`src/rtl/instr_byte_queue_pkg.sv`:
```
// Shared definitions for the instruction byte queue and the compute unit:
// opcode values, instruction field layout, legality check and assembly phases.
package instr_byte_queue_pkg;

  localparam int unsigned FIELD_W = 4;
  localparam int unsigned INSTR_W = 4 * FIELD_W;

  localparam logic [FIELD_W-1:0] OP_NOP  = 4'b0000;
  localparam logic [FIELD_W-1:0] OP_LOAD = 4'b1001;
  localparam logic [FIELD_W-1:0] OP_ADD  = 4'b1010;
  localparam logic [FIELD_W-1:0] OP_SUB  = 4'b1011;
  localparam logic [FIELD_W-1:0] OP_AND  = 4'b1100;
  localparam logic [FIELD_W-1:0] OP_OR   = 4'b1101;
  localparam logic [FIELD_W-1:0] OP_NOT  = 4'b1110;
  localparam logic [FIELD_W-1:0] OP_XOR  = 4'b1111;

  // Instruction layout: opcode[15:12], tgt[11:8], src0[7:4], src1[3:0]
  typedef struct packed {
    logic [FIELD_W-1:0] opcode;
    logic [FIELD_W-1:0] tgt;
    logic [FIELD_W-1:0] src0;
    logic [FIELD_W-1:0] src1;
  } instr_t;

  // Byte assembly phase: high byte expected first, then low byte
  typedef enum logic {
    PH_HI = 1'b0,
    PH_LO = 1'b1
  } phase_e;

  function automatic logic is_legal_opcode(input logic [FIELD_W-1:0] op);
    logic legal;
    case (op)
      OP_NOP, OP_LOAD, OP_ADD, OP_SUB,
      OP_AND, OP_OR, OP_NOT, OP_XOR: legal = 1'b1;
      default:                       legal = 1'b0;
    endcase
    return legal;
  endfunction

endpackage

```
`src/rtl/instr_byte_queue_sync_fifo.sv`:
```
// Synchronous FIFO with registered occupancy count. Power-of-two depth so
// pointers wrap naturally. clr_i empties the FIFO and beats push/pop.
module sync_fifo #(
  parameter int unsigned DEPTH = 4,
  parameter int unsigned WIDTH = 16
) (
  input  logic                     clk,
  input  logic                     rst,
  input  logic                     clr_i,
  input  logic                     push_i,
  input  logic                     pop_i,
  input  logic [WIDTH-1:0]         wdata_i,
  output logic [WIDTH-1:0]         rdata_o,
  output logic [$clog2(DEPTH):0]   count_o,
  output logic                     full_o,
  output logic                     empty_o
);

  localparam int unsigned AW = $clog2(DEPTH);
  localparam logic [AW:0] FULL_CNT = (AW+1)'(DEPTH);

  logic [WIDTH-1:0] mem_q [DEPTH];
  logic [AW-1:0]    wr_ptr_q, wr_ptr_d;
  logic [AW-1:0]    rd_ptr_q, rd_ptr_d;
  logic [AW:0]      count_q, count_d;
  logic             do_push, do_pop;

  assign full_o  = (count_q == FULL_CNT);
  assign empty_o = (count_q == '0);
  assign count_o = count_q;
  assign rdata_o = mem_q[rd_ptr_q];

  // Next-state for pointers and count; clear wins over any transfer
  always_comb begin
    do_push  = push_i & ~full_o;
    do_pop   = pop_i & ~empty_o;
    wr_ptr_d = wr_ptr_q;
    rd_ptr_d = rd_ptr_q;
    count_d  = count_q;
    if (clr_i) begin
      wr_ptr_d = '0;
      rd_ptr_d = '0;
      count_d  = '0;
    end else begin
      if (do_push) wr_ptr_d = wr_ptr_q + AW'(1);
      if (do_pop)  rd_ptr_d = rd_ptr_q + AW'(1);
      case ({do_push, do_pop})
        2'b10:   count_d = count_q + (AW+1)'(1);
        2'b01:   count_d = count_q - (AW+1)'(1);
        default: count_d = count_q;
      endcase
    end
  end

  // Pointer/count registers and storage write
  always_ff @(posedge clk) begin
    if (rst) begin
      wr_ptr_q <= '0;
      rd_ptr_q <= '0;
      count_q  <= '0;
      for (int unsigned i = 0; i < DEPTH; i++) mem_q[i] <= '0;
    end else begin
      wr_ptr_q <= wr_ptr_d;
      rd_ptr_q <= rd_ptr_d;
      count_q  <= count_d;
      if (do_push && !clr_i) mem_q[wr_ptr_q] <= wdata_i;
    end
  end

endmodule

```
`src/rtl/instr_byte_queue.sv`:
```
// Assembles 16-bit instructions from a high-byte-first byte stream, drops
// illegal opcodes (counting them), and queues legal ones for the compute unit.
module instr_byte_queue
  import instr_byte_queue_pkg::*;
#(
  parameter int unsigned DEPTH      = 4,
  parameter int unsigned DROP_CNT_W = 8
) (
  input  logic                    clk,
  input  logic                    rst,
  input  logic [7:0]              byte_in,
  input  logic                    byte_valid,
  output logic                    byte_ready,
  input  logic                    flush,
  output logic [15:0]             instr_out,
  output logic                    instr_valid,
  input  logic                    instr_ready,
  output logic [$clog2(DEPTH):0]  fifo_count,
  output logic [DROP_CNT_W-1:0]   drop_count,
  output logic                    phase
);

  phase_e                phase_q, phase_d;
  logic [7:0]            hi_q, hi_d;
  logic [DROP_CNT_W-1:0] drop_q, drop_d;
  instr_t                word;
  logic                  accept, lo_accept, legal;
  logic                  push, pop;
  logic                  fifo_full, fifo_empty;

  // Handshake decode; byte_ready looks only at registered FIFO fullness
  always_comb begin
    byte_ready = (phase_q == PH_HI) | ~fifo_full;
    accept     = byte_valid & byte_ready;
    lo_accept  = accept & (phase_q == PH_LO);
    word       = {hi_q, byte_in};
    legal      = is_legal_opcode(word.opcode);
    push       = lo_accept & legal & ~flush;
    pop        = instr_valid & instr_ready & ~flush;
  end

  // Assembly FSM next state and high-byte capture
  always_comb begin
    phase_d = phase_q;
    hi_d    = hi_q;
    if (flush) begin
      phase_d = PH_HI;
      hi_d    = '0;
    end else if (accept) begin
      case (phase_q)
        PH_HI: begin
          hi_d    = byte_in;
          phase_d = PH_LO;
        end
        PH_LO:   phase_d = PH_HI;
        default: phase_d = PH_HI;
      endcase
    end
  end

  // Saturating illegal-opcode counter; a flushed low byte is not counted
  always_comb begin
    drop_d = drop_q;
    if (lo_accept && !legal && !flush && !(&drop_q))
      drop_d = drop_q + DROP_CNT_W'(1);
  end

  // State registers
  always_ff @(posedge clk) begin
    if (rst) begin
      phase_q <= PH_HI;
      hi_q    <= '0;
      drop_q  <= '0;
    end else begin
      phase_q <= phase_d;
      hi_q    <= hi_d;
      drop_q  <= drop_d;
    end
  end

  sync_fifo #(
    .DEPTH (DEPTH),
    .WIDTH (INSTR_W)
  ) u_fifo (
    .clk     (clk),
    .rst     (rst),
    .clr_i   (flush),
    .push_i  (push),
    .pop_i   (pop),
    .wdata_i (word),
    .rdata_o (instr_out),
    .count_o (fifo_count),
    .full_o  (fifo_full),
    .empty_o (fifo_empty)
  );

  assign instr_valid = ~fifo_empty;
  assign drop_count  = drop_q;
  assign phase       = (phase_q == PH_LO);

endmodule

```
`config.mk`:
```
export PLATFORM = asap7
export DESIGN_NAME = instr_byte_queue
export DESIGN_NICKNAME = d
export VERILOG_FILES = /design/src/rtl/instr_byte_queue_pkg.sv /design/src/rtl/instr_byte_queue_sync_fifo.sv /design/src/rtl/instr_byte_queue.sv
export SDC_FILE = /design/constraint.sdc
export NUM_CORES = 1
export LEC_CHECK = 0
export CAP_MARGIN = 20
export CORE_ASPECT_RATIO = 1.25
export CORE_MARGIN = 1.5
export CORE_UTILIZATION = 55
export CORNER = WC
export DETAILED_ROUTE_END_ITERATION = 8
export DONT_BUFFER_PORTS = 1
export PLACE_DENSITY = 0.73
export REMOVE_ABC_BUFFERS = 1
export SYNTH_ARGS = -nofsm -noshare
export SYNTH_HDL_FRONTEND = slang
export SYNTH_SLANG_ARGS = --single-unit
```
`constraint.sdc`:
```
# times in ps, capacitances in fF
create_clock -name clk -period 610 [get_ports clk]
set_input_delay 122 -clock clk [delete_from_list [all_inputs] [get_ports clk]]
set_output_delay 122 -clock clk [all_outputs]
set_load 2 [all_outputs]
```
==> results of run 1 <==
[worst max-delay path: stages (launching register included)]
cell and delay (ps):
DFFHQNx3 157, BUFx2 80, OA211x2 64, AO21x1 44
[logic make-up (layout without fill, tap and decap cells)]
| kind of cell | count (synthesis) | in the layout | share of synthesized area (%) |
|---|---|---|---|
| flip-flops | 91 | 91 | 41.9 |
| AO/OA/AOI/OAI | 144 | 144 | 26.0 |
| buffers and inverters | 113 | 80 | 10.8 |
| XOR/XNOR | 5 | 5 | 1.27 |
| AND/OR/NAND/NOR | 136 | 136 | 20.0 |
[metal layers]
metal / GRT usage [%] / wire, microns / up-vias / share of wire (%)
M7: 0 / 0 / - / 0
M3: 15.9 / 601 / 210 / 52
M2: 15.5 / 424 / 2254 / 36
M4: 2.96 / 108 / 27 / 9.3
M1: - / - / 1588 / -
M6: 0 / 0 / 0 / 0
M5: 1.74 / 27 / 0 / 2.3
[power groups by stage]
| stage | Clock, mW | Sequential, mW | Combinational, mW |
|---|---|---|---|
| final | 0.0789 | 0.142 | 0.0110 |
| after global routing | 0.0829 | 0.142 | 0.0117 |
| after CTS | 0.0792 | 0.142 | 0.0110 |
| after detailed placement | 0 | 0.148 | 0.0110 |
| after global placement | 0 | 0.148 | 0.0109 |
| after floorplan | 0 | 0.148 | 0.00922 |
[registers in the layout, summed over array words and instances, names as in the netlist, named ones only]
signal           count
drop_count           8
u_fifo.count_o       3
hi_q                 8
u_fifo.rd_ptr_q      2
u_fifo.mem_q        64
u_fifo.wr_ptr_q      2
phase                1
legal                1
[through the flow]
| stage | util (%) | power, mW | setup TNS [ps] | std cells |
|---|---|---|---|---|
| CTS | 56.3 | 0.232 | 0 | 544 |
| global placement | 54.9 | 0.158 | 0 | 530 |
| global route | 56.3 | 0.236 | 0 | 544 |
| finish | 56.3 | 0.232 | 0 | 544 |
| floorplan | - | 0.157 | -807 | 435 |
| detailed placement | 54.9 | 0.159 | 0 | 530 |
[layout make-up]
class | instances | area [sq um]
sequential | 91 | 26.6
clock buffer | 13 | 1.52
fill | 594 | 49.7
timing repair buffer | 7 | 0.598
inverter | 59 | 2.58
tap | 88 | 2.57
clock inverter | 1 | 0.0729
multi-input combinational | 285 | 30.0
[cells in the mapped netlist (all sizes together)]
master and count:
OR5 6, XNOR2 4, AND2 11, AND3 9, INV 59, NAND3 1
AOI21 3, OA211 31, AO211 2, OAI21 22, NOR2 19, OR4 9
NAND2 41, AO22 8, OA22 2, OR2 2, OAI22 22, AOI22 1
AO21 42, NOR3 1, AND4 1, XOR2 1, AND5 5, OR3 31
OA21 11, DFFHQN 91, BUF 54
[how the worst max path moves through the flow]
stage | startpoint | endpoint | slack, ps | depth (start not counted)
floorplan | flip-flop | instr_out[0] | -50 | 3
global placement | u_fifo.count_o[0] | u_fifo.mem_q[0][5] | 146 | 5
detailed placement | u_fifo.count_o[0] | u_fifo.mem_q[0][3] | 137 | 5
CTS | flip-flop | instr_out[3] | 44 | 3
global route | flip-flop | instr_out[3] | 30 | 4
finish | flip-flop | instr_out[3] | 46 | 3
==> results.cfg, run 1 <==
[timing]
worst_slack_ps = 45.7
rsz0062_at_grt = false
fin_worst_skew_ps = 6.05
max_freq_ghz = 1.77
hold_slack_ps = 30.9
finalCriticalPeriod_ps = 564
tightestPinTransition_ps = 257
setup_violations = 0
finalCritPeriodShare_pct = 92.5
slew_headroom_pct = 19.7
finalMaxSlewViolations = 0
hold_viol = 0

[clock_tree]
numCtsBuffers = 9
cts_setup_buffers = 0
cts_tree = done
cts-hold-fix-buffers = 0
clock-sinks = 91
clkTransAtPathRegs_ps = 38
root_buffer = BUFx4
clock_path_buffers = 2
cts_resized = 0
clk_latency_ps = 93
cts_max_level = 3

[power_and_ir_drop]
share_comb_of_total_power_pct = 4.8
p_sw_mw = 0.0516
power_frac_clock_pct = 34.1
ir_drop_mv = 1.47
power.leakage_nw = 812
pwr-share-seq_pct = 61.2
sw_frac_of_total_pct = 22.3
internal-power_mw = 0.179
power_density_nw_per_um2 = 3630

[synthesis]
syn_area_sq_um = 63.4
netlist.area_leader.share_pct = 41.9
ys_ff_latch = 91
yosys_warnings = 1
synth.area.top_cells = DFFHQNx1, AO21x1, OA211x2, NAND2x1, BUFx2
yosysTopAreaCell = DFFHQNx1
syn_avg_cell_area_sq_um = 0.130
postSynthCellCount = 489
synth-seq-area-share_pct = 41.9
synth.distinct_cells = 31

[floorplan]
die_h_microns = 15.0
ios = 43
core_area_sq_um = 114
die_w_microns = 12.6
start_util_pct = 55.8
dieArea_sq_um = 189
rows = 44

[finish]
syn_to_final_growth_pct = 0.783
nets = 466
antennaDiodeCount = 0
finalInstanceArea_sq_um = 63.9
final_cell_mix = DFFHQNx1, INVx1, AO21x1
drive_gt1_share_pct = 19.3
final_common_cell = DFFHQNx1

[setup_path]
worstPathRequired_ps = 488
critPathLaunchType = flip-flop
timing.rr.start = u_fifo.count_o[0]
ff2ff_setup_slack_ps = 125
ff2ff_path_depth = 5
r2r_end = u_fifo.mem_q[0][5]
crit_arrival_ps = 442
worstSetupPathType = reg2out
end_kind = output pin
worstPathMaxFanout = 16

[global_routing]
grt_pass1_wl_mm = 1.86
grt_pass1_vias = 3780
grt_max_degree = 31
gr-total-overflow = 0
grt.total_usage_pct = 7.47

[run]
drv_cap = 0

[placed_design]
pre_cts_slack_ps = 137
gp_congestion = 0.530
numPortBuffers = 0
hpwl_microns = 804
dpl_cell_area_sq_um = 62.3

[status]
status = finished, final reports clean

[routing]
vias = 4079
vias_per_cell = 7.50
wl_per_cell_microns = 2.14
ant_nets = 0
route.detailed.drc = 0
wl_mm = 1.16
drt_iter0_drc = 53
drtPass1Iterations = 4

[hold_path]
holdCritPathClass = in2reg
whs_path_depth = 1
timing.hold.worst.start = byte_in[1]
min_to = u_fifo.mem_q[3][1]
Note: power is estimated with default switching activity, not from simulation.
==> run 2: changes to the inputs <==
==> constraint.sdc (replaced) <==
# times in ps, capacitances in fF
create_clock -name clk -period 610 [get_ports clk]
set_input_delay 30.5 -clock clk [delete_from_list [all_inputs] [get_ports clk]]
set_output_delay 30.5 -clock clk [all_outputs]
set_load 2 [all_outputs]
==> run 2 against run 1 <==
Against the previous run: critical path depth increased by 1; via count rose by 4.1%; sequential cell count unchanged; final cell count grew 7.5%; routed wire length up 5.3%; fmax rose by 11%; sequential share of layout area is 2.2 points lower; register-to-register slack lost 22 ps; combinational power up 41%.
==> results.cfg, run 2 (synthesis gave the netlist of run 1 again) <==
[finish]
syn_to_final_growth_pct = 6.28
drive_gt1_share_pct = 26.0
antennaDiodeCount = 0
nets = 505
final_common_cell = DFFHQNx1
top_register = u_fifo.mem_q
n_fill_cell = 612
final_cell_mix = DFFHQNx1, INVx1, BUFx2
largest_reg_flops = 64
final_util_pct = 59.3
instances_no_fill = 585

[routing]
drt-m2-wl_microns = 454
ant_nets = 0
route.detailed.drc = 0
drtPass1Iterations = 4
wl_m4_microns = 102
vias_per_cell = 7.26
wl_mm = 1.22
wl_m3_microns = 634
vias = 4245
wl_per_cell_microns = 2.09
drt_iter0_drc = 137

[setup_path]
worstSetupPathType = reg2out
end_kind = output pin
crit_arrival_ps = 478
timing.rr.start = u_fifo.count_o[0]
critPathLaunchType = flip-flop
worstPathRequired_ps = 580
r2r_end = u_fifo.mem_q[3][3]
worstPathMaxFanout = 17
ff2ff_setup_slack_ps = 103
ff2ff_path_depth = 6

[floorplan]
die_h_microns = 15.0
rows = 44
ios = 43
start_util_pct = 55.8
core_area_sq_um = 114
die_w_microns = 12.6
dieArea_sq_um = 189

[hold_path]
timing.hold.worst.start = rst
whs_path_depth = 3
min_to = u_fifo.mem_q[3][5]
holdCritPathClass = in2reg

[placed_design]
hpwl_microns = 794
dp_cells = 528
gp_congestion = 0.536
numPortBuffers = 0

[global_routing]
grt_max_degree = 29
grt_pass1_vias = 3902
gr-total-overflow = 0
grt_pass1_wl_mm = 1.92
grt.total_usage_pct = 7.84

[clock_tree]
clock_path_buffers = 2
clock-sinks = 91
cts_tree = done
clkTransAtPathRegs_ps = 44
numCtsBuffers = 9
cts-hold-fix-buffers = 34
cts_setup_buffers = 0
root_buffer = BUFx4
cts_resized = 0
clk_latency_ps = 96
cts_max_level = 3

[timing]
rsz0062_at_grt = false
hold_viol = 0
finalCritPeriodShare_pct = 83.3
finalMaxSlewViolations = 0
tightestPinTransition_ps = 259
slew_headroom_pct = 19.1
max_freq_ghz = 1.97
tns_ps = 0
setup_violations = 0
fin_worst_skew_ps = 6.66
finalCriticalPeriod_ps = 508

[status]
status = finished, final reports clean

[run]
drv_cap = 0

[power_and_ir_drop]
ir_drop_mv = 1.48
power_mw = 0.251
power_density_nw_per_um2 = 3720
power.leakage_nw = 869
-- run 2: area by class of cell --
class	count	area, sq um	area share (%)
Multi-Input combinational cell	285	30.0	44.5
Tap cell	88	2.57	3.81
Timing Repair Buffer	46	3.43	5.09
Clock buffer	11	1.56	2.32
Sequential cell	91	26.6	39.4
Clock inverter	5	0.685	1.02
Inverter	59	2.58	3.83
-- run 2: how the worst max path moves through the flow --
stage | to | slack, ps | cells past startpoint
finish | instr_out[9] | 102 | 4
floorplan | instr_out[0] | 41 | 3
detailed placement | u_fifo.mem_q[1][4] | 137 | 4
CTS | instr_out[9] | 94 | 4
global route | instr_out[9] | 72 | 4
global placement | u_fifo.mem_q[1][8] | 144 | 4
-- run 2: critical path: stages (launching register included) --
cell	delay [ps]
DFFHQNx1	80
BUFx2	70
INVx1	89
OA211x2	93
AO21x1	46
-- run 2: per-layer routing --
| layer | track usage [%] | part of all wire [%] | vias to the layer above |
|---|---|---|---|
| M7 | 0 | 0 | - |
| M6 | 0 | 0 | 0 |
| M5 | 2.57 | 2.7 | 0 |
| M4 | 2.14 | 8.3 | 30 |
| M3 | 16.6 | 52 | 211 |
| M2 | 16.6 | 37 | 2336 |
| M1 | - | - | 1668 |
-- run 2: power by group --
group          switching (mW)  internal (mW)  total [mW]
combinational         0.00896        0.00593      0.0155
sequential            0.00178          0.139       0.141
clock                  0.0507         0.0431      0.0939
total                  0.0615          0.188       0.251
-- run 2: per-stage QoR --
step | cell area (sq um) | hold slack (ps) | setup slack (ps)
floorplan | 59.1 | 42.0 | 41.1
global placement | 62.1 | 42.5 | 144
detailed placement | 62.1 | 42.8 | 137
CTS | 66.8 | 0.0710 | 94.1
global route | 67.4 | 1.27 | 71.7
finish | 67.4 | 4.47 | 102
==> run 3: changes to the inputs <==
clock period = 515 ps   (was 610 ps; I/O delays follow)
==> run 3 against run 2 <==
Against the previous run: clock power is 4.5% higher; largest power group unchanged; utilization increased by 0.17 points; critical path type is now reg2reg; largest cell class unchanged; die area unchanged; hold slack worse by 2.7 ps; clock-buffer cell count grew 2; sequential power rose by 19%; register-to-register slack got worse by 70 ps; sequential cell count is the same; setup slack got worse by 69 ps.
==> results.cfg, run 3 (synthesis gave the netlist of run 1 again) <==
[routing]
ant_nets = 0
wl_mm = 1.27
drt_iter0_drc = 111
drt-m2-wl_microns = 439
vias_per_cell = 7.34
route.detailed.drc = 0
wl_m4_microns = 114
drtPass1Iterations = 4
wl_per_cell_microns = 2.14
wl_m3_microns = 690
vias = 4351

[setup_path]
crit_chain = INVx1 > AO211x2 > OR5x1 > NOR2x1 > AO22x1 > BUFx2
worstPathRequired_ps = 590
slowest_delay_ps = 111
r2r_end = u_fifo.mem_q[3][7]
cpMaxStageDelayCell = OR5x1
end_kind = flip-flop
ff2ff_path_depth = 6
ff2ff_setup_slack_ps = 33
worstSetupPathType = reg2reg
worstPathMaxFanout = 15
cp-startpoint = u_fifo.count_o[2]
crit_arrival_ps = 558
endpoint = u_fifo.mem_q[3][7]
timing.rr.start = u_fifo.count_o[2]
critPathLaunchType = flip-flop

[floorplan]
die_w_microns = 12.6
die_h_microns = 15.0
dieArea_sq_um = 189
start_util_pct = 55.8
ios = 43
core_area_sq_um = 114
rows = 44

[clock_tree]
cts_max_level = 3
clock_path_buffers = 2
numCtsBuffers = 9
clk_latency_ps = 94
clkTransAtPathRegs_ps = 38
clock-sinks = 91
root_buffer = BUFx4
cts_tree = done
cts_resized = 0

[timing]
fin_worst_skew_ps = 6.99
worst_slack_ps = 32.7
max_freq_ghz = 2.07
slew_headroom_pct = 29.9
hold_viol = 0
setup_violations = 0
tns_ps = 0
finalCriticalPeriod_ps = 482
rsz0062_at_grt = false
hold_slack_ps = 1.76
tightestPinTransition_ps = 224
finalMaxSlewViolations = 0
finalCritPeriodShare_pct = 93.7

[global_routing]
grt_pass1_vias = 4126
gr-total-overflow = 0
grt_pass1_wl_mm = 2.01
grt.total_usage_pct = 8.19
grt_max_degree = 29

[power_and_ir_drop]
power_density_nw_per_um2 = 4210
ir_drop_mv = 1.78
power_mw = 0.284
power.leakage_nw = 879

[finish]
syn_to_final_growth_pct = 6.58
instances_no_fill = 593
final_common_cell = DFFHQNx1
largest_reg_flops = 64
nets = 515
drive_gt1_share_pct = 27.1
antennaDiodeCount = 0
final_cell_mix = DFFHQNx1, INVx1, BUFx2
top_register = u_fifo.mem_q

[run]
drv_cap = 0

[placed_design]
gp_congestion = 0.538
numPortBuffers = 0
hpwl_microns = 838
dp_cells = 539
pre_cts_slack_ps = 64.1

[hold_path]
holdCritPathClass = in2reg
whs_path_depth = 4

[status]
status = finished, final reports clean
-- run 3: critical path: cells and delay by family (launching register included) --
kind | cells | cell delay, ps
simple gates | 2 | 166
flops | 1 | 104
buf+inv | 2 | 76
compound gates | 2 | 115
-- run 3: power by group --
group	switching [mW]	internal, mW
sequential	0.00205	0.165
clock	0.0518	0.0462
combinational	0.0109	0.00712
total	0.0647	0.219
-- run 3: area by class of cell --
type,instances,area (sq um)
Timing Repair Buffer,56,4.17
Inverter,59,2.58
Sequential cell,91,26.6
Multi-Input combinational cell,285,30.0
Tap cell,88,2.57
Clock buffer,13,1.62
Fill cell,578,46.0
Clock inverter,1,0.0729
-- run 3: timing repair --
item / CTS / global route
setup buffers: 0 / 0
hold buffers: 37 / 3
hold endpoints to repair: 79 / 4
setup endpoints to repair: 0 / 0
-- run 3: worst min-delay path by stage --
stage	slack [ps]	startpoint	endpoint
after floorplan	37	byte_in[0]	u_fifo.mem_q[3][0]
after global placement	38	byte_in[7]	u_fifo.mem_q[3][7]
after detailed placement	38	byte_in[7]	u_fifo.mem_q[3][7]
after CTS	0.01	byte_in[3]	u_fifo.mem_q[0][3]
after global routing	0.03	byte_in[4]	legal
final	2	byte_in[4]	u_fifo.mem_q[2][4]
-- run 3: layer usage --
layer | part of all wire, % | global-route usage (%) | up-vias
M5 | 1.7 | 1.93 | 0
M3 | 54 | 18.3 | 232
M2 | 35 | 16.4 | 2408
M1 | - | - | 1686
M6 | 0 | 0 | 0
M7 | 0 | 0 | -
M4 | 9.0 | 2.71 | 25
-- run 3: metrics by stage --
| stage | util (%) | area [sq um] |
|---|---|---|
| 2_1_floorplan | - | 59.1 |
| 3_5_place_dp | 55.4 | 62.9 |
| 3_3_place_gp | 55.4 | 62.9 |
| 6_report | 59.5 | 67.5 |
| 5_1_grt | 59.5 | 67.5 |
| 4_1_cts | 59.3 | 67.3 |
